`src/rtl/pong_referee_pkg.sv`:
```
// ---------------------------------------------------------------------------
// pong_referee_pkg
//   Shared definitions for the pong referee and its collision helper:
//   - bounce codes sent to the ball FSM (none / paddle / wall / scored)
//   - referee FSM state encodings (SERVE, PLAY, OVER)
//   - default screen dimensions
//   - edge_sum(): widens a position plus a size to 11 bits so that edge
//     compares never wrap
// ---------------------------------------------------------------------------
package pong_referee_pkg;

    localparam logic [1:0] BOUNCE_NONE   = 2'b00;
    localparam logic [1:0] BOUNCE_PADDLE = 2'b01;
    localparam logic [1:0] BOUNCE_WALL   = 2'b10;
    localparam logic [1:0] BOUNCE_SCORE  = 2'b11;

    localparam logic [1:0] ST_SERVE = 2'd0;
    localparam logic [1:0] ST_PLAY  = 2'd1;
    localparam logic [1:0] ST_OVER  = 2'd2;

    localparam int SCREEN_X_DEF = 640;
    localparam int SCREEN_Y_DEF = 480;

    // Far edge of an object (left/top edge plus width/height), one bit wider
    // than the position so the sum cannot overflow.
    function automatic logic [10:0] edge_sum(input logic [9:0] pos, input logic [7:0] size);
        return {1'b0, pos} + {3'b000, size};
    endfunction

endpackage

```
`src/rtl/pong_referee_hit_detect.sv`:
```
// ---------------------------------------------------------------------------
// pong_referee_hit_detect
//   Combinational axis-aligned bounding-box overlap between the ball and one
//   paddle. Overlap is strict: touching edges do not count as a hit.
// Ports
//   ball_x, ball_y  in  10  ball left / top edge
//   ball_w, ball_h  in  8   ball width / height
//   pad_y           in  10  paddle top edge (paddle x is the PAD_X parameter)
//   hit             out 1   ball and paddle rectangles overlap
// ---------------------------------------------------------------------------
module pong_referee_hit_detect
    import pong_referee_pkg::*;
#(
    parameter int PAD_X    = 20,
    parameter int PADDLE_W = 10,
    parameter int PADDLE_H = 60
) (
    input  logic [9:0] ball_x,
    input  logic [9:0] ball_y,
    input  logic [7:0] ball_w,
    input  logic [7:0] ball_h,
    input  logic [9:0] pad_y,
    output logic       hit
);

    localparam logic [10:0] PAD_L = 11'(PAD_X);
    localparam logic [10:0] PAD_R = 11'(PAD_X + PADDLE_W);

    logic [10:0] ball_r;
    logic [10:0] ball_b;
    logic [10:0] pad_b;
    logic        x_overlap;
    logic        y_overlap;

    assign ball_r = edge_sum(ball_x, ball_w);
    assign ball_b = edge_sum(ball_y, ball_h);
    assign pad_b  = {1'b0, pad_y} + 11'(PADDLE_H);

    assign x_overlap = ({1'b0, ball_x} < PAD_R) && (ball_r > PAD_L);
    assign y_overlap = ({1'b0, ball_y} < pad_b) && (ball_b > {1'b0, pad_y});
    assign hit       = x_overlap && y_overlap;

endmodule

```
`src/rtl/pong_referee.sv`:
```
// ---------------------------------------------------------------------------
// pong_referee
//   Evaluates ball collisions once per tick and issues a registered 2-bit
//   bounce code to the ball FSM (00 none, 01 paddle, 10 wall, 11 scored).
//   Keeps both scores and sequences SERVE -> PLAY -> (SERVE | OVER).
// Ports
//   clock      in   1   system clock
//   reset      in   1   synchronous, active-high
//   tick       in   1   1-cycle evaluation strobe
//   ball_x/y   in   10  ball left / top edge
//   ball_w/h   in   8   ball width / height
//   pad1_y     in   10  left paddle top edge
//   pad2_y     in   10  right paddle top edge
//   bounce     out  2   bounce code, 1-cycle pulse the cycle after a tick
//   score1/2   out  4   left / right player score
//   serving    out  1   high in SERVE
//   game_over  out  1   high in OVER
// ---------------------------------------------------------------------------
module pong_referee
    import pong_referee_pkg::*;
#(
    parameter int SCREEN_X    = SCREEN_X_DEF,
    parameter int SCREEN_Y    = SCREEN_Y_DEF,
    parameter int PADDLE_W    = 10,
    parameter int PADDLE_H    = 60,
    parameter int P1_X        = 20,
    parameter int P2_X        = 610,
    parameter int WIN_SCORE   = 9,
    parameter int SERVE_DELAY = 60,
    parameter int COOLDOWN    = 4
) (
    input  logic       clock,
    input  logic       reset,
    input  logic       tick,
    input  logic [9:0] ball_x,
    input  logic [9:0] ball_y,
    input  logic [7:0] ball_w,
    input  logic [7:0] ball_h,
    input  logic [9:0] pad1_y,
    input  logic [9:0] pad2_y,
    output logic [1:0] bounce,
    output logic [3:0] score1,
    output logic [3:0] score2,
    output logic       serving,
    output logic       game_over
);

    localparam logic [10:0] SX        = 11'(SCREEN_X);
    localparam logic [10:0] SY        = 11'(SCREEN_Y);
    localparam logic [3:0]  WIN       = 4'(WIN_SCORE);
    localparam logic [3:0]  CD_LOAD   = 4'(COOLDOWN);
    localparam logic [7:0]  SERVE_END = 8'(SERVE_DELAY - 1);

    logic [1:0] state, state_n;
    logic [7:0] serve_cnt, serve_cnt_n;
    logic [3:0] pad_cd, pad_cd_n, pad_cd_dec;
    logic [3:0] wall_cd, wall_cd_n, wall_cd_dec;
    logic [3:0] score1_n, score2_n;
    logic [1:0] bounce_n;
    logic       hit1, hit2;
    logic       left_exit, right_exit, wall_hit;

    pong_referee_hit_detect #(.PAD_X(P1_X), .PADDLE_W(PADDLE_W), .PADDLE_H(PADDLE_H)) u_hit1 (
        .ball_x(ball_x), .ball_y(ball_y), .ball_w(ball_w), .ball_h(ball_h),
        .pad_y(pad1_y), .hit(hit1)
    );

    pong_referee_hit_detect #(.PAD_X(P2_X), .PADDLE_W(PADDLE_W), .PADDLE_H(PADDLE_H)) u_hit2 (
        .ball_x(ball_x), .ball_y(ball_y), .ball_w(ball_w), .ball_h(ball_h),
        .pad_y(pad2_y), .hit(hit2)
    );

    // A position at or past the screen edge is a ball that has wrapped below 0.
    assign left_exit  = (ball_x == 10'd0) || ({1'b0, ball_x} >= SX);
    assign right_exit = edge_sum(ball_x, ball_w) >= SX;
    assign wall_hit   = (ball_y == 10'd0) || ({1'b0, ball_y} >= SY) ||
                        (edge_sum(ball_y, ball_h) >= SY);

    // Cooldowns count down at the start of each PLAY tick and gate on the
    // decremented value, so a code suppressed at load COOLDOWN may repeat on
    // the COOLDOWN-th tick after it was issued.
    assign pad_cd_dec  = (pad_cd  != 4'd0) ? pad_cd  - 4'd1 : 4'd0;
    assign wall_cd_dec = (wall_cd != 4'd0) ? wall_cd - 4'd1 : 4'd0;

    always_comb begin
        // NOTE: every signal driven here gets a default first; a path that left one unassigned would infer a latch.
        state_n     = state;
        serve_cnt_n = serve_cnt;
        pad_cd_n    = pad_cd;
        wall_cd_n   = wall_cd;
        score1_n    = score1;
        score2_n    = score2;
        bounce_n    = BOUNCE_NONE;

        if (tick) begin
            case (state)
                ST_SERVE: begin
                    if (serve_cnt == SERVE_END) begin
                        state_n     = ST_PLAY;
                        serve_cnt_n = 8'd0;
                    end else begin
                        serve_cnt_n = serve_cnt + 8'd1;
                    end
                end
                ST_PLAY: begin
                    pad_cd_n  = pad_cd_dec;
                    wall_cd_n = wall_cd_dec;
                    if (left_exit || right_exit) begin
                        bounce_n  = BOUNCE_SCORE;
                        pad_cd_n  = 4'd0;
                        wall_cd_n = 4'd0;
                        if (left_exit) begin
                            score2_n = (score2 >= WIN) ? score2 : score2 + 4'd1;
                            state_n  = (score2_n == WIN) ? ST_OVER : ST_SERVE;
                        end else begin
                            score1_n = (score1 >= WIN) ? score1 : score1 + 4'd1;
                            state_n  = (score1_n == WIN) ? ST_OVER : ST_SERVE;
                        end
                    end else if ((hit1 || hit2) && (pad_cd_dec == 4'd0)) begin
                        bounce_n = BOUNCE_PADDLE;
                        pad_cd_n = CD_LOAD;
                    end else if (wall_hit && (wall_cd_dec == 4'd0)) begin
                        bounce_n  = BOUNCE_WALL;
                        wall_cd_n = CD_LOAD;
                    end
                end
                default: ;  // OVER: ticks are ignored until reset
            endcase
        end
    end

    // NOTE: state registers use non-blocking assignments so every register samples pre-edge values regardless of statement order.
    always_ff @(posedge clock) begin
        if (reset) begin
            state     <= ST_SERVE;
            serve_cnt <= 8'd0;
            pad_cd    <= 4'd0;
            wall_cd   <= 4'd0;
            score1    <= 4'd0;
            score2    <= 4'd0;
            bounce    <= BOUNCE_NONE;
        end else begin
            state     <= state_n;
            serve_cnt <= serve_cnt_n;
            pad_cd    <= pad_cd_n;
            wall_cd   <= wall_cd_n;
            score1    <= score1_n;
            score2    <= score2_n;
            bounce    <= bounce_n;
        end
    end

    assign serving   = (state == ST_SERVE);
    assign game_over = (state == ST_OVER);

endmodule

```
`config.mk`:
```
export PLATFORM = ihp-sg13g2
export DESIGN_NAME = pong_referee
export DESIGN_NICKNAME = d
export VERILOG_FILES = /design/src/rtl/pong_referee_pkg.sv /design/src/rtl/pong_referee_hit_detect.sv /design/src/rtl/pong_referee.sv
export SDC_FILE = /design/constraint.sdc
export NUM_CORES = 1
export LEC_CHECK = 0
export ABC_CLOCK_PERIOD_IN_PS = 3800
export BUFFER_PORTS_ARGS = -buffer_cell sg13g2_buf_2
export CAP_MARGIN = 20
export CELL_PAD_IN_SITES_DETAIL_PLACEMENT = 0
export CELL_PAD_IN_SITES_GLOBAL_PLACEMENT = 1
export CORE_MARGIN = 20
export CORE_UTILIZATION = 45
export CTS_CLUSTER_DIAMETER = 40
export CTS_CLUSTER_SIZE = 8
export DETAILED_ROUTE_END_ITERATION = 16
export PLACE_DENSITY = 0.83
export SYNTH_ARGS = -nofsm -noshare
export SYNTH_HDL_FRONTEND = slang
export SYNTH_HIERARCHICAL = 1
export SYNTH_SLANG_ARGS = --single-unit
```
`constraint.sdc`:
```
create_clock -name clock -period 3.8 [get_ports clock]
set_clock_uncertainty 0.2 [all_clocks]
set_input_delay 0.76 -clock clock [delete_from_list [all_inputs] [get_ports clock]]
set_output_delay 0.76 -clock clock [all_outputs]
set_load 0.05 [all_outputs]
```
==> out/qor.csv, run 1 <==
metric,value,unit
final_hold_viol_count,0,
yosysWarnings,5,
io_pins,71,
diodes,0,
grt_pass1_vias,5120,
wl_per_cell,20.8,µm
antenna_left,0,
slowest_stage,or3_2,
worstMarginPinSlew,0.337,ns
cp.arrival,3.14,ns
antenna_found_initial,0,
synth_xor_area_frac,0.0844,
initial_utilization,0.475,
drc,0,
place_ws,0.362,ns
path_delay_family,compound AO/OA/AOI/OAI gates,
synth_compound_area_frac,0.284,
fin_crit_sh,0.863,
drt_wl_total,17300,µm
numCtsBuffers,5,
irDropWorstVdd,1290,µV
gp_congestion,0.513,
io_buffers,70,
cts_tree,done,
syn_to_final_growth,14.3,%
cts.repair.resized,0,
crit_path_end_kind,register,
worst_path_largest_cell_delay,0.22,ns
cp_cell_sequence,buf_2 -> buf_1 -> a22oi_1 -> or3_2 -> nand4_1 -> nand3_1 -> o21ai_1 -> o21ai_1 -> xnor2_1 -> o21ai_1 -> nor4_1 -> a221oi_1 -> o21ai_1 -> nand4_1 -> a21oi_1 -> nand3_1 -> a221oi_1,
crit_path_start_kind,input pin,
root_buffer,buf_4,
critPathRequiredTime,3.66,ns
syn_area_per_cell,11.2,µm²
rr_worst_depth,7,
fin_crit,3.28,ns
cpMostUsedCell,o21ai_1,
clkTransAtPathRegs,0.05,ns
clk_path_buf_depth,2,
synth_area,7740,µm²
yosysTopAreaCell,dfrbpq_1,
grt_max_degree,9,
place_hpwl,14200,µm
slew_violations,0,
status,finished clean,
synth_seq_cells,28,
hold_path.class,reg -> reg,
die_w,171,µm
setup_slack,0.522,ns
gr-total-overflow,0,
cts_sinks,28,
synth_comb_area_leader,simple AND/OR/NAND/NOR gates,
dr.pass1.iters,5,
yosysMostFrequentCell,a21oi_1,
yosys-top-cells-count,"a21oi_1 (79), o21ai_1 (76), nor2_1 (71)",
grt_pass1_wl,28700,µm
setup_viol,0,
core,16300,µm²
critPathBufInv,2,
worstSetupPathDepth,17,
fmax,305,MHz
track_usage,0.0795,
seq_area_frac_synth,0.177,
maxCapViolations,0,
whs_path_depth,2,
die_area,29300,µm²
ys.flop_type,dfrbpq_1,
fin_nets,889,
die_h,171,µm
path_max_fanout,8,
cts_setup_buffers,0,
synth_mux_area_frac,0.00469,
ys_types,36,
drive_gt1_frac,0.106,
maxSlewHeadroom,0.866,
htreeDepth,2,
vias,5208,
synth-simple-area-share,0.399,
ys_top_cells_by_area,"dfrbpq_1 (18%), a21oi_1 (9.3%), o21ai_1 (8.9%)",
first_iter_violations,260,
netlist_instances,692,
p_per_area,90.7,nW/µm²
drv_fanout,0,
rsz0062_at_grt,false,
rows,33,
nWellTaps,0,
worst-setup-path-type,in -> reg,
p_leak,480,nW
insertion_delay,0.20,ns
fin_tns_setup,0,ns
cts_hold_buffers,0,
synth_top_area_share,0.177,
routed_via_density,6.29,
## cells in the final DEF (no fill, tap or decap), drive strengths merged, types with 16 or more instances in the layout
| master | synthesis | final |
|---|---|---|
| nor2 | 74 | 74 |
| nor4 | 16 | 16 |
| nand4 | 18 | 18 |
| nor3 | 35 | 35 |
| nand3 | 31 | 31 |
| tiehi | 1 | 28 |
| nand2b | 18 | 18 |
| a221oi | 23 | 23 |
| xnor2 | 31 | 31 |
| a21o | 22 | 22 |
| nand2 | 64 | 64 |
| dfrbpq | 28 | 28 |
| a21oi | 81 | 81 |
| and2 | 18 | 18 |
| buf | 12 | 121 |
| o21ai | 76 | 76 |
| or2 | 19 | 19 |
| inv | 46 | 46 |
## registers in the layout, summed over array words and instances, names as in the netlist
register   cells
wall_cd        4
score2         4
score1         4
serve_cnt      8
pad_cd         4
state          2
bounce         2
## power by group
group          internal (mW)  switching, mW
combinational          0.118          0.175
clock                 0.0487         0.0599
sequential             0.400        0.00102
total                  0.566          0.236
## worst paths after layout
path	startpoint	endpoint	slack (ns)
worst min register to register	wall_cd[3]$_SDFFE_PP0P_	wall_cd[3]$_SDFFE_PP0P_	0.11
worst min-delay path	wall_cd[3]$_SDFFE_PP0P_	wall_cd[3]$_SDFFE_PP0P_	0.11
worst max-delay path	ball_y[1]	wall_cd[2]$_SDFFE_PP0P_	0.52
worst max register to register	state[1]$_SDFFE_PP0P_	serve_cnt[7]$_SDFFE_PP0P_	2.35
## per-layer routing
metal	routed length (µm)	global-route usage	up-vias
Metal1	-	-	2759
Metal2	9340	0.205	2339
Metal3	7550	0.123	108
Metal4	359	0.000157	2
Metal5	12	0	-
## through the flow
stage	std cells	hold WS [ns]	util	area, µm²	power, mW
floorplan	719	0.0684	-	7940	0.597
global placement	823	0.0895	0.539	8780	0.686
detailed placement	823	0.104	0.539	8780	0.694
CTS	828	0.117	0.543	8850	0.802
global route	828	0.138	0.543	8850	0.852
finish	828	0.108	0.543	8850	0.803
## worst min-delay path: cells and delay by family, from the launching register on
kind	cells	cell delay (ns)
DFF	1	0.21
and+or+nand+nor	1	0.04
AOI/OAI and AO/OA	1	0.03
## final cells by class
cell class	instances	area (µm²)
clock buffers	5	72.6
fillers	1042	7440
inverters	46	250
multi-input cells	605	5980
flip-flops and latches	28	1370
tie cells	28	203
repair buffers	116	971
## cells by family (layout without fill, tap and decap cells)
family,after synthesis,in the layout
AOI/OAI and AO/OA,216,216
xor gates and xnor gates,45,45
buffers and inverters,58,167
DFF,28,28
muxes,2,2
other,1,28
and+or+nand+nor,342,342
No activity file was read; power rests on OpenSTA's default activity.
==> run 2: changes to the inputs <==
--- a/config.mk
+++ b/config.mk
@@ -15,6 +15,7 @@
 export CTS_CLUSTER_DIAMETER = 40
 export CTS_CLUSTER_SIZE = 8
 export DETAILED_ROUTE_END_ITERATION = 16
+export GPL_TIMING_DRIVEN = 0
 export PLACE_DENSITY = 0.83
 export SYNTH_ARGS = -nofsm -noshare
 export SYNTH_HDL_FRONTEND = slang
==> run 2 against run 1 <==
Worst setup slack worse by 0.25 ns; register-to-register slack worse by 0.03 ns; highest routed layer is now Metal4; design area grew 2.1%; power rose by 0.61%.
==> out/qor.csv, run 2 (same netlist as run 1, synthesis figures left out) <==
metric,value,unit
gr-total-overflow,0,
antenna_found_initial,0,
p_comb_frac,0.371,
cts.repair.resized,0,
hold_path.class,reg -> reg,
fmax,284,MHz
root_buffer,buf_4,
core,16300,µm²
rows,33,
fin_crit_sh,0.927,
routed_via_density,6.27,
drive_gt1_frac,0.106,
grt_pass1_wl,29300,µm
worst-setup-path-type,in -> reg,
fin_tns_setup,0,ns
die_h,171,µm
worst_path_largest_cell_delay,0.24,ns
io_pins,71,
p_per_area,89.4,nW/µm²
cp_cell_sequence,buf_2 -> buf_1 -> buf_4 -> buf_1 -> nor2_1 -> or3_2 -> nand4_1 -> nand3_1 -> o21ai_1 -> o21ai_1 -> xnor2_1 -> o21ai_1 -> nor4_1 -> a221oi_1 -> o21ai_1 -> nand4_1 -> a21oi_1 -> nand3_1 -> a221oi_1,
p_int,0.571,mW
grt_max_degree,9,
place_ws,0.105,ns
wl_per_cell,20.9,µm
final_cell_mix,"a21oi_1 (79), o21ai_1 (76), nor2_1 (71)",
drc,0,
worstMarginPinSlew,0.346,ns
drt_wl_total,17700,µm
rsz0062_at_grt,false,
cpMostUsedCell,o21ai_1,
initial_utilization,0.475,
largest_reg_flops,8,
gp_congestion,0.517,
final_common_cell,a21oi_1,
fin_nets,909,
grt_pass1_vias,5015,
cts_sinks,28,
power_frac_seq,0.496,
cts_tree,done,
cts_setup_buffers,0,
status,finished clean,
final_hold_viol_count,0,
place_hpwl,14700,µm
syn_to_final_growth,16.7,%
first_iter_violations,315,
antenna_left,0,
die_w,171,µm
maxSlewHeadroom,0.862,
vias,5318,
diodes,0,
critPathRequiredTime,3.66,ns
irDropWorstVdd,1020,µV
cts_hold_buffers,0,
fin_crit,3.52,ns
p_switching,0.236,mW
regMostFlops,serve_cnt,
slew_violations,0,
io_buffers,67,
crit_path_start_kind,input pin,
path_max_fanout,8,
p_leak,481,nW
maxCapViolations,0,
slowest_stage,o21ai_1,
dr.pass1.iters,4,
clkPwrFrac,0.133,
setup_viol,0,
htreeDepth,2,
nWellTaps,0,
clkTransAtPathRegs,0.05,ns
die_area,29300,µm²
cp.arrival,3.38,ns
drv_fanout,0,
clk_path_buf_depth,2,
setup_slack,0.276,ns
insertion_delay,0.19,ns
numCtsBuffers,5,
crit_path_end_kind,register,
switching_share,0.292,
track_usage,0.0819,
run 2: path summary, 6_finish.rpt:
path / to / start / slack, ns / depth (start not counted)
max: wall_cd[2]$_SDFFE_PP0P_ / ball_y[2] / 0.28 / 19
min: wall_cd[3]$_SDFFE_PP0P_ / wall_cd[3]$_SDFFE_PP0P_ / 0.11 / 2
max reg2reg: serve_cnt[7]$_SDFFE_PP0P_ / state[1]$_SDFFE_PP0P_ / 2.32 / 7
min reg2reg: wall_cd[3]$_SDFFE_PP0P_ / wall_cd[3]$_SDFFE_PP0P_ / 0.11 / 2
run 2: area by class of cell:
class | instances | area (µm²)
fillers | 1008 | 7250
multi-input cells | 605 | 5980
flip-flops and latches | 28 | 1370
repair buffers | 124 | 1020
inverters | 46 | 250
tie cells | 28 | 203
plain buffers | 12 | 132
clock buffers | 5 | 72.6
run 2: critical path, delay by kind of cell:
family                 cells  cell delay, ns
XOR/XNOR                   1            0.15
AND/OR/NAND/NOR            7            0.87
AO/OA/AOI/OAI              7            1.09
buffers and inverters      4            0.51
run 2: per-stage QoR:
| step | instances | util | hold slack, ns | instance area, µm² | total power, mW |
|---|---|---|---|---|---|
| global placement | 786 | 0.525 | 0.0802 | 8550 | 0.679 |
| global route | 848 | 0.555 | 0.137 | 9030 | 0.858 |
| finish | 848 | 0.555 | 0.106 | 9030 | 0.807 |
| detailed placement | 843 | 0.550 | 0.0934 | 8960 | 0.701 |
| floorplan | 719 | - | 0.0684 | 7940 | 0.597 |
| CTS | 848 | 0.555 | 0.107 | 9030 | 0.807 |
run 2: power by group through the flow:
stage               Clock, mW  Combinational (mW)  Sequential [mW]
finish                  0.108               0.299            0.401
global placement            0               0.273            0.406
CTS                     0.110               0.296            0.401
floorplan                   0               0.191            0.406
global route            0.124               0.334            0.400
detailed placement          0               0.295            0.406
run 2: routing by layer:
metal	up-vias	global-route usage	wire length, µm
Metal5	-	0	0
Metal4	0	0	562
Metal3	138	0.125	7770
Metal2	2379	0.212	9370
Metal1	2801	-	-
==> run 3: changes to the inputs <==
--- a/config.mk
+++ b/config.mk
@@ -17,6 +17,7 @@
 export DETAILED_ROUTE_END_ITERATION = 16
 export GPL_TIMING_DRIVEN = 0
 export PLACE_DENSITY = 0.83
+export SETUP_SLACK_MARGIN = 0.3
 export SYNTH_ARGS = -nofsm -noshare
 export SYNTH_HDL_FRONTEND = slang
 export SYNTH_HIERARCHICAL = 1
==> run 3 against run 2 <==
Critical path depth unchanged; clock power about the same; global-route usage hardly changed; first-iteration DRC count shrank 4.1%; count of clock-buffer cells in the layout did not move; sequential power barely moved; largest power group unchanged; worst hold slack better by 0.00080 ns; non-clock buffer count up 3; largest cell class unchanged; cell count is 0.35% higher.
==> out/qor.csv, run 3 (same netlist as run 1, synthesis figures left out) <==
metric,value,unit
first_iter_violations,302,
worstMarginPinSlew,0.347,ns
wl_per_cell,20.9,µm
p_leak,479,nW
place_ws,0.105,ns
die_h,171,µm
drc,0,
maxCapViolations,0,
io_pins,71,
status,finished clean,
p_comb_frac,0.372,
clkPwrFrac,0.134,
antenna_left,0,
final_hold_viol_count,0,
track_usage,0.0819,
slew_violations,0,
p_int,0.573,mW
clk_path_buf_depth,2,
fin_crit,3.31,ns
p_switching,0.237,mW
io_buffers,67,
root_buffer,buf_4,
core,16300,µm²
drive_gt1_frac,0.109,
dr_wl_metal4,520,µm
setup_viol,0,
drt_wl_total,17800,µm
instances_no_fill,851,
cp.arrival,3.17,ns
rsz0062_at_grt,false,
grt_pass1_vias,5020,
final_cell_mix,"a21oi_1 (79), o21ai_1 (76), buf_2 (73)",
irDropWorstVdd,1020,µV
maxSlewHeadroom,0.862,
regMostFlops,serve_cnt,
hold_path.class,reg -> reg,
drt-metal2-wl,9430,µm
nWellTaps,0,
dr.pass1.iters,4,
cts_sinks,28,
crit_path_end_kind,register,
place_hpwl,14700,µm
antenna_found_initial,0,
n_fill_cell,1010,
syn_to_final_growth,17.0,%
wl_metal3,7840,µm
power_frac_seq,0.494,
numCtsBuffers,5,
rows,33,
cts_tree,done,
drv_fanout,0,
switching_share,0.293,
vias,5295,
power,0.810,mW
die_w,171,µm
cts_hold_buffers,0,
multi_input_comb_area,5980,µm²
fin_nets,912,
gr-total-overflow,0,
largest_reg_flops,8,
register_area,1370,µm²
fmax,302,MHz
final_util,0.556,
setup_slack,0.485,ns
dpl.cell_count,843,
crit_path_start_kind,input pin,
worst-setup-path-type,in -> reg,
fin_tns_setup,0,ns
critPathRequiredTime,3.66,ns
htreeDepth,2,
die_area,29300,µm²
clkTransAtPathRegs,0.05,ns
fin_crit_sh,0.872,
final_common_cell,a21oi_1,
insertion_delay,0.20,ns
routed_via_density,6.22,
grt_max_degree,9,
diodes,0,
grt_pass1_wl,29300,µm
path_max_fanout,8,
p_per_area,89.4,nW/µm²
initial_utilization,0.475,
gp_congestion,0.517,
==> run 3: cell count changes in the layout (fill, tap and decap cells not counted) <==
| cell | delta |
|---|---|
| buf_2 | +3 |
==> run 3: stage by stage <==
step,hold slack [ns],area (µm²)
after detailed placement,0.0934,8960
after CTS,0.107,9040
final,0.107,9060
after global placement,0.0802,8550
after global routing,0.137,9060
after floorplan,0.0684,7940
==> run 3: what timing repair did <==
action,CTS,global route
setup endpoints to repair,1,3
setup buffers,1,2
pin swaps,1,2
resized for setup,0,2
==> run 3: layout make-up <==
cell class | count | share of cell area
Inverter | 46 | 0.0276
Sequential cell | 28 | 0.151
Clock buffer | 5 | 0.00801
Multi-Input combinational cell | 605 | 0.660
Timing Repair Buffer | 127 | 0.116
Tie cell | 28 | 0.0224
Buffer | 12 | 0.0146
==> run 3: worst max-delay path, cell delays in order <==
cell and delay, ns:
buf_2 0.06, buf_1 0.11, buf_1 0.16, a22oi_1 0.16, or3_2 0.16, nand4_1 0.14, nand3_1 0.10, o21ai_1 0.10
o21ai_1 0.17, buf_2 0.14, nor4_1 0.05, or2_1 0.11, nor4_1 0.17, a221oi_1 0.15, o21ai_1 0.14, nand4_1 0.12
a21oi_1 0.10, nand3_1 0.13, a221oi_1 0.15
==> run 3: worst paths after layout <==
kind | start | to | slack [ns] | cells after the start
min | wall_cd[3]$_SDFFE_PP0P_ | wall_cd[3]$_SDFFE_PP0P_ | 0.11 | 2
max reg2reg | state[1]$_SDFFE_PP0P_ | serve_cnt[7]$_SDFFE_PP0P_ | 2.32 | 7
min reg2reg | wall_cd[3]$_SDFFE_PP0P_ | wall_cd[3]$_SDFFE_PP0P_ | 0.11 | 2
max | ball_y[0] | wall_cd[2]$_SDFFE_PP0P_ | 0.49 | 19
==> run 3: power by group through the flow <==
stage	Clock (mW)	Combinational (mW)	Sequential, mW
global placement	0	0.273	0.406
floorplan	0	0.191	0.406
global route	0.124	0.336	0.400
finish	0.109	0.301	0.401
CTS	0.110	0.296	0.401
detailed placement	0	0.295	0.406
==> run 3: per-layer routing <==
layer,part of all wire,GRT usage
Metal4,0.029,0
Metal3,0.44,0.126
Metal2,0.53,0.212
Metal5,0,0
